### src/rtl/hazard_pkg.sv
// Shared encodings and defaults for the hazard/stall controller.
package hazard_pkg;

  // FSM state encoding
  localparam logic [1:0] ST_RUN      = 2'b00;
  localparam logic [1:0] ST_MEM_WAIT = 2'b01;
  localparam logic [1:0] ST_ERROR    = 2'b10;

  localparam int TIMEOUT_DEF = 255;
  localparam int CNT_W_DEF   = 16;

  // Load in EX writing a register that the instruction in ID reads.
  // Register 0 never creates a dependency.
  function automatic logic load_use_hit(
    input logic       idex_mem_read,
    input logic [4:0] idex_rt,
    input logic [4:0] ifid_rs,
    input logic [4:0] ifid_rt
  );
    return idex_mem_read && (idex_rt != 5'd0) &&
           ((idex_rt == ifid_rs) || (idex_rt == ifid_rt));
  endfunction

endpackage

### src/rtl/sat_counter.sv
// Saturating up-counter with synchronous clear that has priority over increment.
module sat_counter #(
  parameter int W = 16
) (
  input  logic         clk_i,
  input  logic         rst_i,
  input  logic         inc_i,
  input  logic         clr_i,
  output logic [W-1:0] cnt_o
);

  logic [W-1:0] cnt_d, cnt_q;

  // Next count: clear wins, otherwise count up and stop at all-ones
  always_comb begin
    cnt_d = cnt_q;
    if (clr_i) begin
      cnt_d = '0;
    end else if (inc_i && (cnt_q != {W{1'b1}})) begin
      cnt_d = cnt_q + W'(1);
    end
  end

  // Count register
  always_ff @(posedge clk_i or negedge rst_i) begin
    if (!rst_i) cnt_q <= '0;
    else        cnt_q <= cnt_d;
  end

  assign cnt_o = cnt_q;

endmodule

### src/rtl/hazard_stall_controller.sv
// Pipeline hazard / memory-stall controller.
//   state    | meaning
//   RUN      | normal flow; load-use stall and branch flush decoded here
//   MEM_WAIT | data memory access outstanding, pipeline frozen until ack
//   ERROR    | memory never answered; pipeline frozen until reset
module hazard_stall_controller
  import hazard_pkg::*;
#(
  parameter int TIMEOUT = TIMEOUT_DEF,
  parameter int CNT_W   = CNT_W_DEF
) (
  input  logic             clk_i,
  input  logic             rst_i,
  input  logic             IDEX_MemRead_i,
  input  logic [4:0]       IDEX_RegisterRt_i,
  input  logic [4:0]       IFID_RegisterRs_i,
  input  logic [4:0]       IFID_RegisterRt_i,
  input  logic             Branch_Taken_i,
  input  logic             EXMEM_MemAccess_i,
  input  logic             DMem_Ack_i,
  input  logic             Cnt_Clr_i,
  output logic             PCWrite_o,
  output logic             IFID_Write_o,
  output logic             IFID_Flush_o,
  output logic             IDEX_Bubble_o,
  output logic             Pipe_Freeze_o,
  output logic             DMem_Req_o,
  output logic             Mem_Err_o,
  output logic [CNT_W-1:0] Stall_Cnt_o
);

  localparam int WAIT_W = (TIMEOUT > 2) ? $clog2(TIMEOUT) : 1;

  logic [1:0]        state_d, state_q;
  logic [WAIT_W-1:0] wait_d, wait_q;
  logic              mem_err_d, mem_err_q;
  logic              freeze;
  logic              load_use;

  assign load_use = load_use_hit(IDEX_MemRead_i, IDEX_RegisterRt_i,
                                 IFID_RegisterRs_i, IFID_RegisterRt_i);

  // FSM next state, watchdog and memory-side outputs
  always_comb begin
    state_d    = state_q;
    wait_d     = wait_q;
    mem_err_d  = mem_err_q;
    freeze     = 1'b0;
    DMem_Req_o = 1'b0;
    case (state_q)
      ST_RUN: begin
        DMem_Req_o = EXMEM_MemAccess_i;
        if (EXMEM_MemAccess_i && !DMem_Ack_i) begin
          freeze  = 1'b1;
          state_d = ST_MEM_WAIT;
          wait_d  = '0;
        end
      end
      ST_MEM_WAIT: begin
        DMem_Req_o = 1'b1;
        if (DMem_Ack_i) begin
          state_d = ST_RUN;
        end else begin
          freeze = 1'b1;
          if (wait_q == WAIT_W'(TIMEOUT - 1)) begin
            state_d   = ST_ERROR;
            mem_err_d = 1'b1;
          end else begin
            wait_d = wait_q + WAIT_W'(1);
          end
        end
      end
      ST_ERROR: begin
        freeze = 1'b1;
      end
      default: begin
        state_d = ST_RUN;
      end
    endcase
  end

  // Pipeline enables: freeze beats load-use, load-use beats branch flush
  always_comb begin
    PCWrite_o     = 1'b1;
    IFID_Write_o  = 1'b1;
    IDEX_Bubble_o = 1'b0;
    IFID_Flush_o  = 1'b0;
    if (freeze) begin
      PCWrite_o    = 1'b0;
      IFID_Write_o = 1'b0;
    end else if (state_q == ST_RUN) begin
      if (load_use) begin
        PCWrite_o     = 1'b0;
        IFID_Write_o  = 1'b0;
        IDEX_Bubble_o = 1'b1;
      end else if (Branch_Taken_i) begin
        IFID_Flush_o = 1'b1;
      end
    end
  end

  // State, watchdog and sticky error registers
  always_ff @(posedge clk_i or negedge rst_i) begin
    if (!rst_i) begin
      state_q   <= ST_RUN;
      wait_q    <= '0;
      mem_err_q <= 1'b0;
    end else begin
      state_q   <= state_d;
      wait_q    <= wait_d;
      mem_err_q <= mem_err_d;
    end
  end

  assign Pipe_Freeze_o = freeze;
  assign Mem_Err_o     = mem_err_q;

  sat_counter #(.W(CNT_W)) u_stall_cnt (
    .clk_i (clk_i),
    .rst_i (rst_i),
    .inc_i (~PCWrite_o),
    .clr_i (Cnt_Clr_i),
    .cnt_o (Stall_Cnt_o)
  );

endmodule

### config.mk
export PLATFORM = ihp-sg13g2
export DESIGN_NAME = hazard_stall_controller
export DESIGN_NICKNAME = d
export VERILOG_FILES = /design/src/rtl/hazard_pkg.sv /design/src/rtl/sat_counter.sv /design/src/rtl/hazard_stall_controller.sv
export SDC_FILE = /design/constraint.sdc
export NUM_CORES = 1
export LEC_CHECK = 0
export BUFFER_PORTS_ARGS = -buffer_cell sg13g2_buf_2
export CORE_AREA = 20 20 95 116
export DETAILED_ROUTE_END_ITERATION = 8
export DIE_AREA = 0 0 115 136
export GPL_TIMING_DRIVEN = 0
export PLACE_DENSITY = 0.79
export SLEW_MARGIN = 25
export SYNTH_ARGS = -nofsm -noshare
export SYNTH_HDL_FRONTEND = slang
export SYNTH_SLANG_ARGS = --single-unit
### constraint.sdc
create_clock -name clk_i -period 1.6 [get_ports clk_i]
set_input_delay 0.16 -clock clk_i [delete_from_list [all_inputs] [get_ports clk_i]]
set_output_delay 0.16 -clock clk_i [all_outputs]
set_load 0.01 [all_outputs]
==> Yosys cells after proc, flatten, opt, wreduce, memory -nomap -nowiden <==
Index checks and enable logic that the tools add are counted.
{ "totals": {"latchBits": 0, "regBits": 27, "inputBits": 22, "word_cells": 56, "mem_bits_ro": 0, "ramBits": 0, "out_inout_bits": 23, "mem_count": 0} }
{ "op_classes": {"n_div": 0, "mul": 0, "magnitude_cmp": 0, "bitwise": 3, "n_reduce_logical": 13, "addsub": 2, "n_mux": 24, "n_eq_ne": 10, "shift": 0} }
{ "ops": {"columns": ["op", "count"], "rows": [
  ["16-bit two-way mux", 2],
  ["8-bit two-way mux", 3],
  ["16-bit by 1-bit adder with 16-bit output, second input constant", 1],
  ["16-bit != test, second input constant", 1],
  ["8-bit one-hot mux with 2 select lines", 1],
  ["1-bit two-way mux", 12],
  ["5-bit equality test", 2],
  ["8-bit by 1-bit adder with 8-bit output, second input constant", 1],
  ["8-bit equality test, second input constant", 1],
  ["2-bit two-way mux", 3],
  ["2-bit != test, second input constant", 3],
  ["2-bit one-hot mux with 3 select lines", 1],
  ["3-bit AND reduction", 2],
  ["5-bit nonzero test", 1],
  ["1-bit logical AND", 4],
  ["4-bit AND reduction", 1],
  ["2-bit nonzero test", 2],
  ["3-bit != test, second input constant", 1],
  ["1-bit inverter", 3],
  ["1-bit one-hot mux with 3 select lines", 1],
  ["2-bit by 1-bit equality test with 1-bit output, second input constant", 1],
  ["2-bit equality test, second input constant", 1],
  ["2-bit zero test", 1],
  ["1-bit one-hot mux with 2 select lines", 1],
  ["2 further kinds", 2]
]} }

==> Depth between registers and ports, before layout <==
Gate-level depths: netlist of the first run.
{ "logic_depth": {"word_depth": 10, "ltp_mapped": 8, "mapped_depth_nobuf": 6} }

==> Hierarchy <==
A second synthesis of the first run with hierarchy kept.
{ "hier_totals": {"hier_cells": 169, "area_unflattened_um2": 2734.3} }
{ "modules_own_cells": {"columns": ["mod", "area_each_um2", "seq_area_each_um2", "cells_per_inst", "n_inst"], "rows": [
  ["sat_counter", 1466.0, 783.8, 89, 1],
  ["hazard_stall_controller", 1268.2, 538.9, 80, 1]
]} }

==> Worst setup path after synthesis of the first run <==
Ideal clock, no wire load.
{ "synth_timing": {"kind": "reg2reg", "startpoint": "register u_stall_cnt.cnt_q[0] (netlist: u_stall_cnt.cnt_o[0])", "endpoint": "register u_stall_cnt.cnt_q[4] (netlist: u_stall_cnt.cnt_o[4])", "setup_time_ns": 0.122, "synth_period_minus_slack_ns": 1.224, "t_arrival_ns": 1.102, "setup_slack_ns": 0.376, "n_path_buf": 0, "required_ns": 1.478, "stages_incl_launch_ff": 7, "path_cell_list": "dfrbpq_1 > nand4_1 > nor4_2 > nand3_1 > o21ai_1 > nand2b_1 > mux2_1"} }
{ "synth_between": {"elab_chain_cells": 3, "word_cells_on_any_way": 6, "classes_between": "1 x add/sub; 1 x eq/ne; 2 x mux; 2 x reduce/logical"} }
{ "synth_lines": {"columns": ["item", "line_no", "text"], "rows": [
  ["from (decl)", "sat_counter.sv:12", "logic [W-1:0] cnt_d, cnt_q;"],
  ["from (signal assigned)", "sat_counter.sv:27", "else cnt_q <= cnt_d;"],
  ["16-bit by 1-bit adder with 16-bit output / 16-bit != test (equally long branches)", "sat_counter.sv:20, sat_counter.sv:19", null],
  ["16-bit two-way mux / 1-bit logical AND (equally long branches)", "sat_counter.sv:19", "end else if (inc_i && (cnt_q != {W{1'b1}})) begin"],
  ["16-bit two-way mux / 2-bit nonzero test (equally long branches)", null, null]
]} }
Parallel ways exist; a longest one is shown, timed or not. The select of a mux whose other input is x is not followed.
A chain may end at the register's enable or synchronous reset.

==> Final worst setup path of the first run <==
{ "layout_timing": {"startpoint": "register state_q[0]", "endpoint": "output port PCWrite_o"} }
{ "layout_between": {"elab_chain_cells": 3, "word_cells_on_any_way": 6, "classes_between": "2 x eq/ne; 3 x mux; 1 x reduce/logical"} }
{ "layout_lines": {"columns": ["item", "line_no", "text"], "rows": [
  ["from (decl)", "hazard_stall_controller.sv:34", "logic [1:0] state_d, state_q;"],
  ["from (signal assigned)", "hazard_stall_controller.sv:109", "state_q <= state_d;"],
  ["2-bit equality test, or another cell as far along", "hazard_stall_controller.sv:50", "case (state_q)"],
  ["1-bit one-hot mux with 3 select lines / 1-bit two-way mux (equally long branches)", "hazard_stall_controller.sv:50, hazard_stall_controller.sv:91", null],
  ["1-bit two-way mux *", "hazard_stall_controller.sv:88", "if (freeze) begin"],
  ["to (decl)", "hazard_stall_controller.sv:22", "output logic PCWrite_o,"]
]} }
Mark *: on every way between the ends. The rest lies on a longest branch, timed or not.

==> results of run 1 <==
[state kept, by name (all words and copies together), names as in the netlist]
register,count
state_q,2
u_stall_cnt.cnt_o,16
wait_q,8
Mem_Err_o,1
[cell families after synthesis]
logic type	synth area share [%]
compound gates	12.8
xor+xnor	4.84
mux	3.63
flops	44.1
buf+inv	5.68
simple gates	29.0
[stage by stage]
| stage | total power, mW | hold WS, ns |
|---|---|---|
| 3_5_place_dp | 1.10 | 0.291 |
| 6_report | 1.34 | 0.208 |
| 2_1_floorplan | 1.03 | 0.257 |
| 5_1_grt | 1.39 | 0.214 |
| 4_1_cts | 1.35 | 0.203 |
| 3_3_place_gp | 1.09 | 0.274 |
[synthesized netlist by cell type]
library cell	number	area share (%)
a21o_1	6	2.5
a21oi_1	11	3.3
a221oi_1	2	0.97
a22oi_1	3	1.1
and2_1	6	1.8
and3_1	3	1.3
and4_1	5	2.4
buf_1	3	0.73
buf_4	1	0.48
buf_8	2	1.6
dfrbpq_1	27	44
inv_1	16	2.9
mux2_1	6	3.6
nand2_1	13	3.1
nand2b_1	8	2.4
nand3_1	14	4.2
nand4_1	7	2.5
nor2_1	17	4.1
nor2_2	2	0.73
nor2b_1	7	2.1
nor3_1	6	1.8
nor4_1	1	0.36
nor4_2	1	0.73
o21ai_1	16	4.8
or3_1	2	0.85
or4_1	1	0.48
xor2_1	10	4.8
[path summary, 6_finish.rpt]
path,to,slack (ns),cells after the start
max,PCWrite_o,0.11,10
min,u_stall_cnt.cnt_o[0],0.21,3
max reg2reg,u_stall_cnt.cnt_o[4],0.22,6
min reg2reg,Mem_Err_o,0.30,1
max in group asynchronous,u_stall_cnt.cnt_o[2],0.92,3
min in group asynchronous,u_stall_cnt.cnt_o[9],0.30,2
[final cells by class]
cell class / instances / area (sq um)
Buffer: 6 / 83.5
Clock buffer: 5 / 72.6
Clock inverter: 1 / 5.44
Fill cell: 404 / 3210
Inverter: 16 / 87.1
Multi-Input combinational cell: 147 / 1510
Sequential cell: 27 / 1320
Timing Repair Buffer: 52 / 459
[where the power goes]
part	internal [mW]	total, mW	switching [mW]
Combinational	0.0649	0.137	0.0723
Sequential	0.934	0.951	0.0169
Clock	0.117	0.254	0.137
[worst register-to-register path, stage by stage, from the launching register on]
cell and delay, ns:
dfrbpq_1 0.26, nand4_1 0.26, nor4_2 0.23, nand3_1 0.17
o21ai_1 0.11, nand2b_1 0.10, mux2_1 0.15
[per-layer routing]
layer	vias to the layer above	track usage, %
Metal2	669	14.5
Metal5	-	0
Metal1	820	-
Metal3	25	8.13
Metal4	0	0
[what timing repair did]
item	in CTS	in global routing
setup endpoints to repair	1	1
endpoints found under the hold margin	0	0
gates resized for setup	1	1
==> reports/metrics.cfg, run 1 <==
[timing]
setup_ws_ns=0.106
drv_fanout=0
max_freq_mhz=669
maxSlewViolCount=0
fin_crit_sh_pct=93.4
rsz0062_at_grt=no
tns_ns=0
fin_crit_ns=1.49
hold_viol=0
skew_ns=0.00101
setup_viol=0
tightest_slew_ns=0.297
maxSlewHeadroom_pct=88.2

[floorplanning]
tapCellCount=0
core_sq_um=6750
die_width_um=115
die_y_um=136
dieArea_sq_um=15600
initial_core_util_pct=44.5
ios=45
num_rows=24

[finish]
stdcell_area_sq_um=3540
num_antenna_cells=0
final_util_pct=52.4
final_cells=254
final_layout_size_suffix_gt1_share_pct=22.4
final_common_cell=buf_2
most-common-layout-cells=buf_2 (45), dfrbpq_1 (26), nor2_1 (17), inv_1 (17), o21ai_1 (16)
syn_to_final_growth_pct=18.0
nets=277

[worst_setup_path]
crit_top_cell=buf_2
endpoint_kind=primary output
worstPathArrival_ns=1.33
cp_top_family=buffers and inverters
slowest_stage=dfrbpq_2
reg2reg_from=u_stall_cnt.cnt_o[0]
startpoint_type=flip-flop
critPathMaxFanout=8
cp_num_buf_inv=6
cpPeakStageDelay_ns=0.22
critPathKind=flip-flop to primary output
cp.required_ns=1.44
path_cells=nor2_1 > or3_1 > and2_1 > o21ai_1 > buf_8 > buf_4 > buf_2 > inv_1 > buf_1 > buf_2
critPathLaunch=state_q[0]

[routing]
ant_nets=0
metal4_length_um=112
dr.pass1.iters=4
highest_layer=Metal4
wl_mm=5.90
wire_per_inst_um=23.2
drtIter0Drc=49
drc=0
metal3_length_mm=2.34
wl_metal2_mm=3.45
via_per_inst=5.96
vias=1514

[placement]
port_buffers=44
place_ws_ns=0.0824
gp_congestion=0.514
place_inst=248
hpwl_mm=4.78
placedInstanceArea_sq_um=3460

[synthesis]
syn_area_sq_um=3000
ys_seq_area_share_pct=44.1
ys_warn_count=1
synth_cell_types=27
syn_inst=196
syn_avg_cell_area_sq_um=15.3
ys_ff_latch=27
synth_nets=218

[clocking]
cts_buffers=5
cts_tree=built
ctsHoldBuffers=0
path_clk_slew_ns=0.05
htreeDepth=2
clock_path_buffers=2
postCtsSetupRepairBufs=0
clock-sinks=27
clock_latency_ns=0.19
root_buffer=buf_4

[global_route]
antenna_found_initial=0
grt_overflow=0
grt_max_degree=9
grt_pass1_vias=1563
track_usage_pct=5.47
grt_pass1_wl_mm=9.45

[worst_hold_path]
min_from=Cnt_Clr_i
hold_class=primary input to flip-flop

[pwr]
powerDensity_nw_per_um2=379
peakVddDrop_uv=3710
leakage_nw=216

[flow_run]
maxCapViolCount=0

[status]
status=finished, final reports clean

Power figures use the tool's default switching activity.
==> inputs of run 2 (changes only) <==
--- a/config.mk
+++ b/config.mk
@@ -5,12 +5,13 @@
 export SDC_FILE = /design/constraint.sdc
 export NUM_CORES = 1
 export LEC_CHECK = 0
+export ABC_AREA = 1
 export BUFFER_PORTS_ARGS = -buffer_cell sg13g2_buf_2
-export CORE_AREA = 20 20 95 116
+export CORE_AREA = 20 20 94 115
 export DETAILED_ROUTE_END_ITERATION = 8
-export DIE_AREA = 0 0 115 136
+export DIE_AREA = 0 0 114 135
 export GPL_TIMING_DRIVEN = 0
-export PLACE_DENSITY = 0.79
+export PLACE_DENSITY = 0.8
 export SLEW_MARGIN = 25
 export SYNTH_ARGS = -nofsm -noshare
 export SYNTH_HDL_FRONTEND = slang
==> reports/metrics.cfg, run 2 <==
[timing]
rsz0062_at_grt=yes
drv_fanout=0  ; unchanged
max_freq_mhz=589  ; -12%
hold_viol=0  ; unchanged
skew_ns=0.00778  ; +0.00676 ns
tightest_slew_ns=0.236  ; -0.0604 ns
fin_crit_sh_pct=106  ; +13 points
fin_crit_ns=1.70  ; +0.205 ns
maxSlewHeadroom_pct=90.6  ; +2.4 points
setup_viol=15  ; +15
setup_ws_ns=-0.0989  ; -0.205 ns
holdWs_ns=0.212  ; +0.00336 ns
tns_ns=-0.819  ; -0.819 ns
maxSlewViolCount=0  ; unchanged

[synthesis]
yosysTopAreaCellShare_pct=44.6  ; +0.51 points
ys_ff_latch=27  ; unchanged
yosys_most_used_dff=dfrbpq_1
ys_seq_area_share_pct=44.6  ; +0.51 points
syn_inst=224  ; +14%
synth.top_cells.by_count=nand2_1 (42), inv_1 (36), dfrbpq_1 (27), nor2_1 (27), nand3_1 (22)
ys_warn_count=1  ; unchanged
yosysMostFrequentCell=nand2_1
syn_area_sq_um=2970  ; -1.1%
synth_top_area_cell=dfrbpq_1
syn_avg_cell_area_sq_um=13.2  ; -14%
synth_area_leaders=dfrbpq_1 (45%), nand2_1 (10%), nand3_1 (6.7%)
synth_nets=246  ; +13%
synth_cell_types=21  ; -22%

[worst_setup_path]
slowest_stage=dfrbpq_2
cp_num_buf_inv=2  ; -4
critPathMaxFanout=4  ; -4
critPathKind=flip-flop to flip-flop
cpPeakStageDelay_ns=0.20  ; -0.02 ns
cp.required_ns=1.68  ; +0.24 ns
cp_top_family=simple AND/OR/NAND/NOR gates
endpoint_kind=flip-flop
path_cells=nand2_2 > nor3_2 > nand4_1 > buf_2 > nor3_2 > nand4_1 > nor3_2 > nand3_1 > nand2_2 > nand2_2 > buf_1 > nand2_1 > nand2_1
worstPathArrival_ns=1.78  ; +0.45 ns
startpoint_type=flip-flop

[finish]
most-common-layout-cells=buf_1 (50), buf_2 (47), inv_1 (36), nand2_1 (28), nor2_1 (24)
num_antenna_cells=0  ; unchanged
final_common_cell=buf_1
stdcell_area_sq_um=4040  ; +14%
nets=346  ; +25%
fillers=354  ; -12%
final_layout_size_suffix_gt1_share_pct=27.7  ; +5.3 points
syn_to_final_growth_pct=36.1
largest_reg_flops=16  ; unchanged

[routing]
metal3_length_mm=2.81  ; +20%
dr.pass1.iters=4  ; unchanged
via_per_inst=5.74  ; -3.7%
ant_nets=0  ; unchanged
metal4_length_um=601  ; +440%
drtIter0Drc=133  ; +170%
wire_per_inst_um=22.8  ; -1.7%
wl_mm=7.43  ; +26%
drc=0  ; unchanged
vias=1866  ; +23%
wl_metal2_mm=4.02  ; +16%

[clocking]
clock-sinks=27  ; unchanged
htreeDepth=2  ; unchanged
path_clk_slew_ns=0.05  ; about the same
clock_path_buffers=2  ; unchanged
cts_tree=built
ctsHoldBuffers=0  ; unchanged
root_buffer=buf_4
clock_latency_ns=0.21  ; +0.02 ns
cts_buffers=5  ; unchanged

[global_route]
grt_max_degree=9  ; unchanged
grt_pass1_wl_mm=11.7  ; +24%
grt_overflow=0  ; unchanged
grt_pass1_vias=1871  ; +20%
track_usage_pct=7.04  ; +1.6 points
antenna_found_initial=0  ; unchanged

[status]
violations=setup timing
status=finished with violations

[worst_hold_path]
hold_class=primary input to flip-flop

[floorplanning]
die_width_um=114  ; -0.87%
tapCellCount=0  ; unchanged
ios=45  ; unchanged
dieArea_sq_um=15400  ; -1.6%
core_sq_um=6660  ; -1.3%
initial_core_util_pct=44.5  ; +0.064 points
die_y_um=135  ; -0.74%
num_rows=24  ; unchanged

[placement]
port_buffers=43  ; -2.3%
placedInstanceArea_sq_um=3430  ; -0.73%
hpwl_mm=4.76  ; -0.37%
gp_congestion=0.533  ; +3.7%

[pwr]
powerDensity_nw_per_um2=374  ; -1.5%
peakVddDrop_uv=2960  ; -20%
leakage_nw=188  ; -13%

[flow_run]
maxCapViolCount=0  ; unchanged

[run 2: changes by cell type after synthesis, sizes merged, moves of 8 or more]
cell | before | now
o21ai | 16 | 6
nand3 | 14 | 22
nand2 | 13 | 45
nor2 | 19 | 27
inv | 16 | 36
nor3 | 6 | 19
[run 2: final timing paths]
path | start | endpoint | slack (ns) | depth (start not counted)
min in group asynchronous | rst_i | u_stall_cnt.cnt_o[3] | 0.44 | 3
worst min-delay path | DMem_Ack_i | state_q[1] | 0.21 | 4
max in group asynchronous | rst_i | state_q[0] | 1.06 | 3
worst max-delay path | u_stall_cnt.cnt_o[0] | u_stall_cnt.cnt_o[1] | -0.1 | 13
worst min register to register | Mem_Err_o | Mem_Err_o | 0.30 | 1
worst max register to register | u_stall_cnt.cnt_o[0] | u_stall_cnt.cnt_o[1] | -0.1 | 13
[run 2: report_power, final]
part	switching [mW]	internal, mW
sequential	0.0151	0.977
clock	0.155	0.132
combinational	0.126	0.103
[run 2: per-stage QoR]
step                power [mW]  worst slack [ns]  utilization (%)  instances
floorplan                 1.11          0.000794                -        224
global placement          1.18            -0.252             50.4        267
detailed placement        1.19            -0.488             51.5        277
CTS                       1.51           -0.0455             60.6        331
global route              1.57            -0.209             60.6        325
finish                    1.51           -0.0989             60.6        325
[run 2: per-layer routing]
metal / GRT usage (%) / vias to the layer above / share of wire (%)
Metal1: - / 944 / -
Metal4: 0.944 / 0 / 8.1
Metal2: 18.8 / 827 / 54
Metal5: 0 / - / 0
Metal3: 9.60 / 95 / 38
[run 2: what timing repair did]
item | CTS | global route
endpoints found under the setup margin | 16 | 16
gates resized for setup | 27 | 11
setup buffers | 52 | 3
pin swaps | 11 | 10
[run 2: final cells by class]
cell class	instances	area [sq um]	share of cell area, %
plain buffers	6	76.2	1.89
clock buffers	7	87.1	2.16
flip-flops and latches	27	1330	32.9
clock inverters	1	5.44	0.135
inverters	36	198	4.90
multi-input cells	155	1500	37.3
repair buffers	93	836	20.7
[run 2: cells by family after synthesis]
| kind of cell | Yosys count | synth area share [%] |
|---|---|---|
| and+or+nand+nor | 131 | 37.6 |
| AOI/OAI and AO/OA | 14 | 4.52 |
| DFF | 27 | 44.6 |
| buffers and inverters | 42 | 8.38 |
| xor gates and xnor gates | 10 | 4.89 |
[run 2: worst reg2reg max path, stage delays in order (launching register included)]
cell      delay, ns
dfrbpq_2       0.20
nand2_2        0.06
nor3_2         0.11
nand4_1        0.10
buf_2          0.11
nor3_2         0.09
nand4_1        0.17
nor3_2         0.14
nand3_1        0.14
nand2_2        0.09
nand2_2        0.09
buf_1          0.13
nand2_1        0.07
nand2_1        0.08
==> inputs of run 3 (changes only) <==
--- a/config.mk
+++ b/config.mk
@@ -12,7 +12,8 @@
 export DIE_AREA = 0 0 114 135
 export GPL_TIMING_DRIVEN = 0
 export PLACE_DENSITY = 0.8
-export SLEW_MARGIN = 25
+export SETUP_SLACK_MARGIN = 0.3
+export SLEW_MARGIN = 15
 export SYNTH_ARGS = -nofsm -noshare
 export SYNTH_HDL_FRONTEND = slang
 export SYNTH_SLANG_ARGS = --single-unit
==> reports/metrics.cfg, run 3 (synthesis results as in run 2) <==
[finish]
largest_reg_flops=16  ; unchanged
final_layout_size_suffix_gt1_share_pct=34.7  ; +7.0 points
nets=358  ; +3.5%
multi_input_area_sq_um=1530  ; +1.7%
final_common_cell=buf_2
final_util_pct=65.1  ; +4.5 points
syn_to_final_growth_pct=46.1
seq_area_sq_um=1330  ; +0.27%
fillers=318  ; -10%
num_antenna_cells=0  ; unchanged
most-common-layout-cells=buf_2 (54), buf_1 (45), inv_1 (33), nand2_1 (28), nand3_1 (22)

[floorplanning]
die_width_um=114  ; unchanged
initial_core_util_pct=44.5  ; unchanged
num_rows=24  ; unchanged
dieArea_sq_um=15400  ; unchanged
core_sq_um=6660  ; unchanged
die_y_um=135  ; unchanged
ios=45  ; unchanged
tapCellCount=0  ; unchanged

[pwr]
powerDensity_nw_per_um2=352  ; -5.6%
p_total_mw=1.53  ; +1.3%
peakVddDrop_uv=11200  ; +280%
leakage_nw=178  ; -5.3%

[global_route]
track_usage_pct=6.72  ; -0.32 points
grt_overflow=0  ; unchanged
grt_max_degree=9  ; unchanged
grt_pass1_vias=1758  ; -6.0%
antenna_found_initial=0  ; unchanged
grt_pass1_wl_mm=11.1  ; -4.9%

[worst_setup_path]
worstPathArrival_ns=2.00  ; +0.22 ns
r2r-end=u_stall_cnt.cnt_o[8]
cp_num_buf_inv=15  ; +13
critPathMaxFanout=4  ; unchanged
startpoint_type=flip-flop
critPathLaunch=u_stall_cnt.cnt_o[3]
r2r_slack_ns=-0.32  ; -0.22 ns
critPathKind=flip-flop to flip-flop
slowest_stage=dfrbpq_2
crit_top_cell=buf_8
cpPeakStageDelay_ns=0.22  ; +0.02 ns
reg2reg_from=u_stall_cnt.cnt_o[3]
cp.required_ns=1.68  ; about the same
path_cells=inv_2 > nor3_2 > nand4_1 > buf_1 > buf_1 > buf_1 > buf_1 > buf_1 > buf_2 > buf_8 > buf_8 > buf_8 > buf_8 > buf_8 > buf_8 > buf_8 > buf_8 > nor2_2 > nor2_2 > nor3_2 > nand2_2 > nand2_2
endpoint_kind=flip-flop
cp_top_family=buffers and inverters
ff2ff_path_depth=22  ; +9
crit_cells=22  ; +9
critPathCapture=u_stall_cnt.cnt_o[8]

[timing]
tns_ns=-2.57  ; -1.75 ns
hold_viol=0  ; unchanged
setup_ws_ns=-0.323  ; -0.224 ns
maxSlewViolCount=0  ; unchanged
fin_crit_sh_pct=120  ; +14 points
rsz0062_at_grt=yes
skew_ns=0.00890  ; +0.00113 ns
setup_viol=16  ; +1
tightest_slew_ns=0.231  ; -0.00547 ns
fin_crit_ns=1.92  ; +0.224 ns
drv_fanout=0  ; unchanged
max_freq_mhz=520  ; -12%
maxSlewHeadroom_pct=90.8  ; +0.22 points

[routing]
vias=1905  ; +2.1%
ant_nets=0  ; unchanged
drtIter0Drc=112  ; -16%
wl_mm=7.53  ; +1.4%
wire_per_inst_um=22.3  ; -2.2%
drc=0  ; unchanged
dr.pass1.iters=4  ; unchanged
via_per_inst=5.65  ; -1.5%

[placement]
port_buffers=43  ; unchanged
gp_congestion=0.535  ; +0.41%
hpwl_mm=4.80  ; +0.82%

[status]
status=finished with violations
violations=setup timing

[clocking]
root_buffer=buf_4
cts_buffers=5  ; unchanged
clock_path_buffers=2  ; unchanged
htreeDepth=2  ; unchanged
path_clk_slew_ns=0.06  ; about the same
clock-sinks=27  ; unchanged
clock_latency_ns=0.20  ; about the same
cts_tree=built

[worst_hold_path]
hold_class=primary input to flip-flop

[flow_run]
maxCapViolCount=0  ; unchanged

## run 3: cell types whose count changed in the layout (fill, tap and decap cells not counted), sizes merged
cell | before | now
buf | 106 | 118
## run 3: how the worst min path moves through the flow
stage | start | to | slack (ns) | cells past startpoint
3_5_place_dp | Mem_Err_o | Mem_Err_o | 0.29 | 1
2_1_floorplan | rst_i | Mem_Err_o | 0.26 | 0
3_3_place_gp | Mem_Err_o | Mem_Err_o | 0.27 | 1
4_1_cts | DMem_Ack_i | state_q[1] | 0.22 | 4
6_report | DMem_Ack_i | state_q[1] | 0.23 | 4
5_1_grt | DMem_Ack_i | state_q[1] | 0.23 | 4
## run 3: worst reg2reg max path, delay by kind of cell (launching register included)
kind | cells | stage delay, ns
buffers and inverters | 15 | 1.03
DFF | 1 | 0.22
and+or+nand+nor | 7 | 0.56
## run 3: layout make-up
class                   count  area share [%]
plain buffers               6            1.76
clock buffers               7            2.01
clock inverters             1           0.126
inverters                  36            4.69
multi-input cells         155            35.3
flip-flops and latches     27            30.8
repair buffers            105            25.4
## run 3: timing repair
item                       in CTS  in global routing
gates cloned                    0                  0
pin swaps                      15                 20
setup buffers                  39                 13
resized for setup              29                 46
setup endpoints to repair      18                 23
hold buffers                    0                  0
## run 3: stage by stage
| stage | cell area (sq um) | hold slack [ns] | worst slack (ns) | cells |
|---|---|---|---|---|
| after floorplan | 2970 | 0.257 | 0.0192 | 224 |
| after global placement | 3360 | 0.273 | -0.234 | 267 |
| after detailed placement | 3440 | 0.290 | -0.440 | 277 |
| after CTS | 3970 | 0.216 | -0.185 | 324 |
| after global routing | 4330 | 0.226 | -0.401 | 337 |
| final | 4330 | 0.227 | -0.323 | 337 |
## run 3: power by group
group	switching [mW]	internal, mW
Clock	0.148	0.132
Sequential	0.0196	0.979
Combinational	0.137	0.113
## run 3: metal layers
layer	GRT usage, %	routed length, um
Metal2	19.0	4210
Metal5	0	0
Metal3	8.62	2670
Metal4	0.598	652
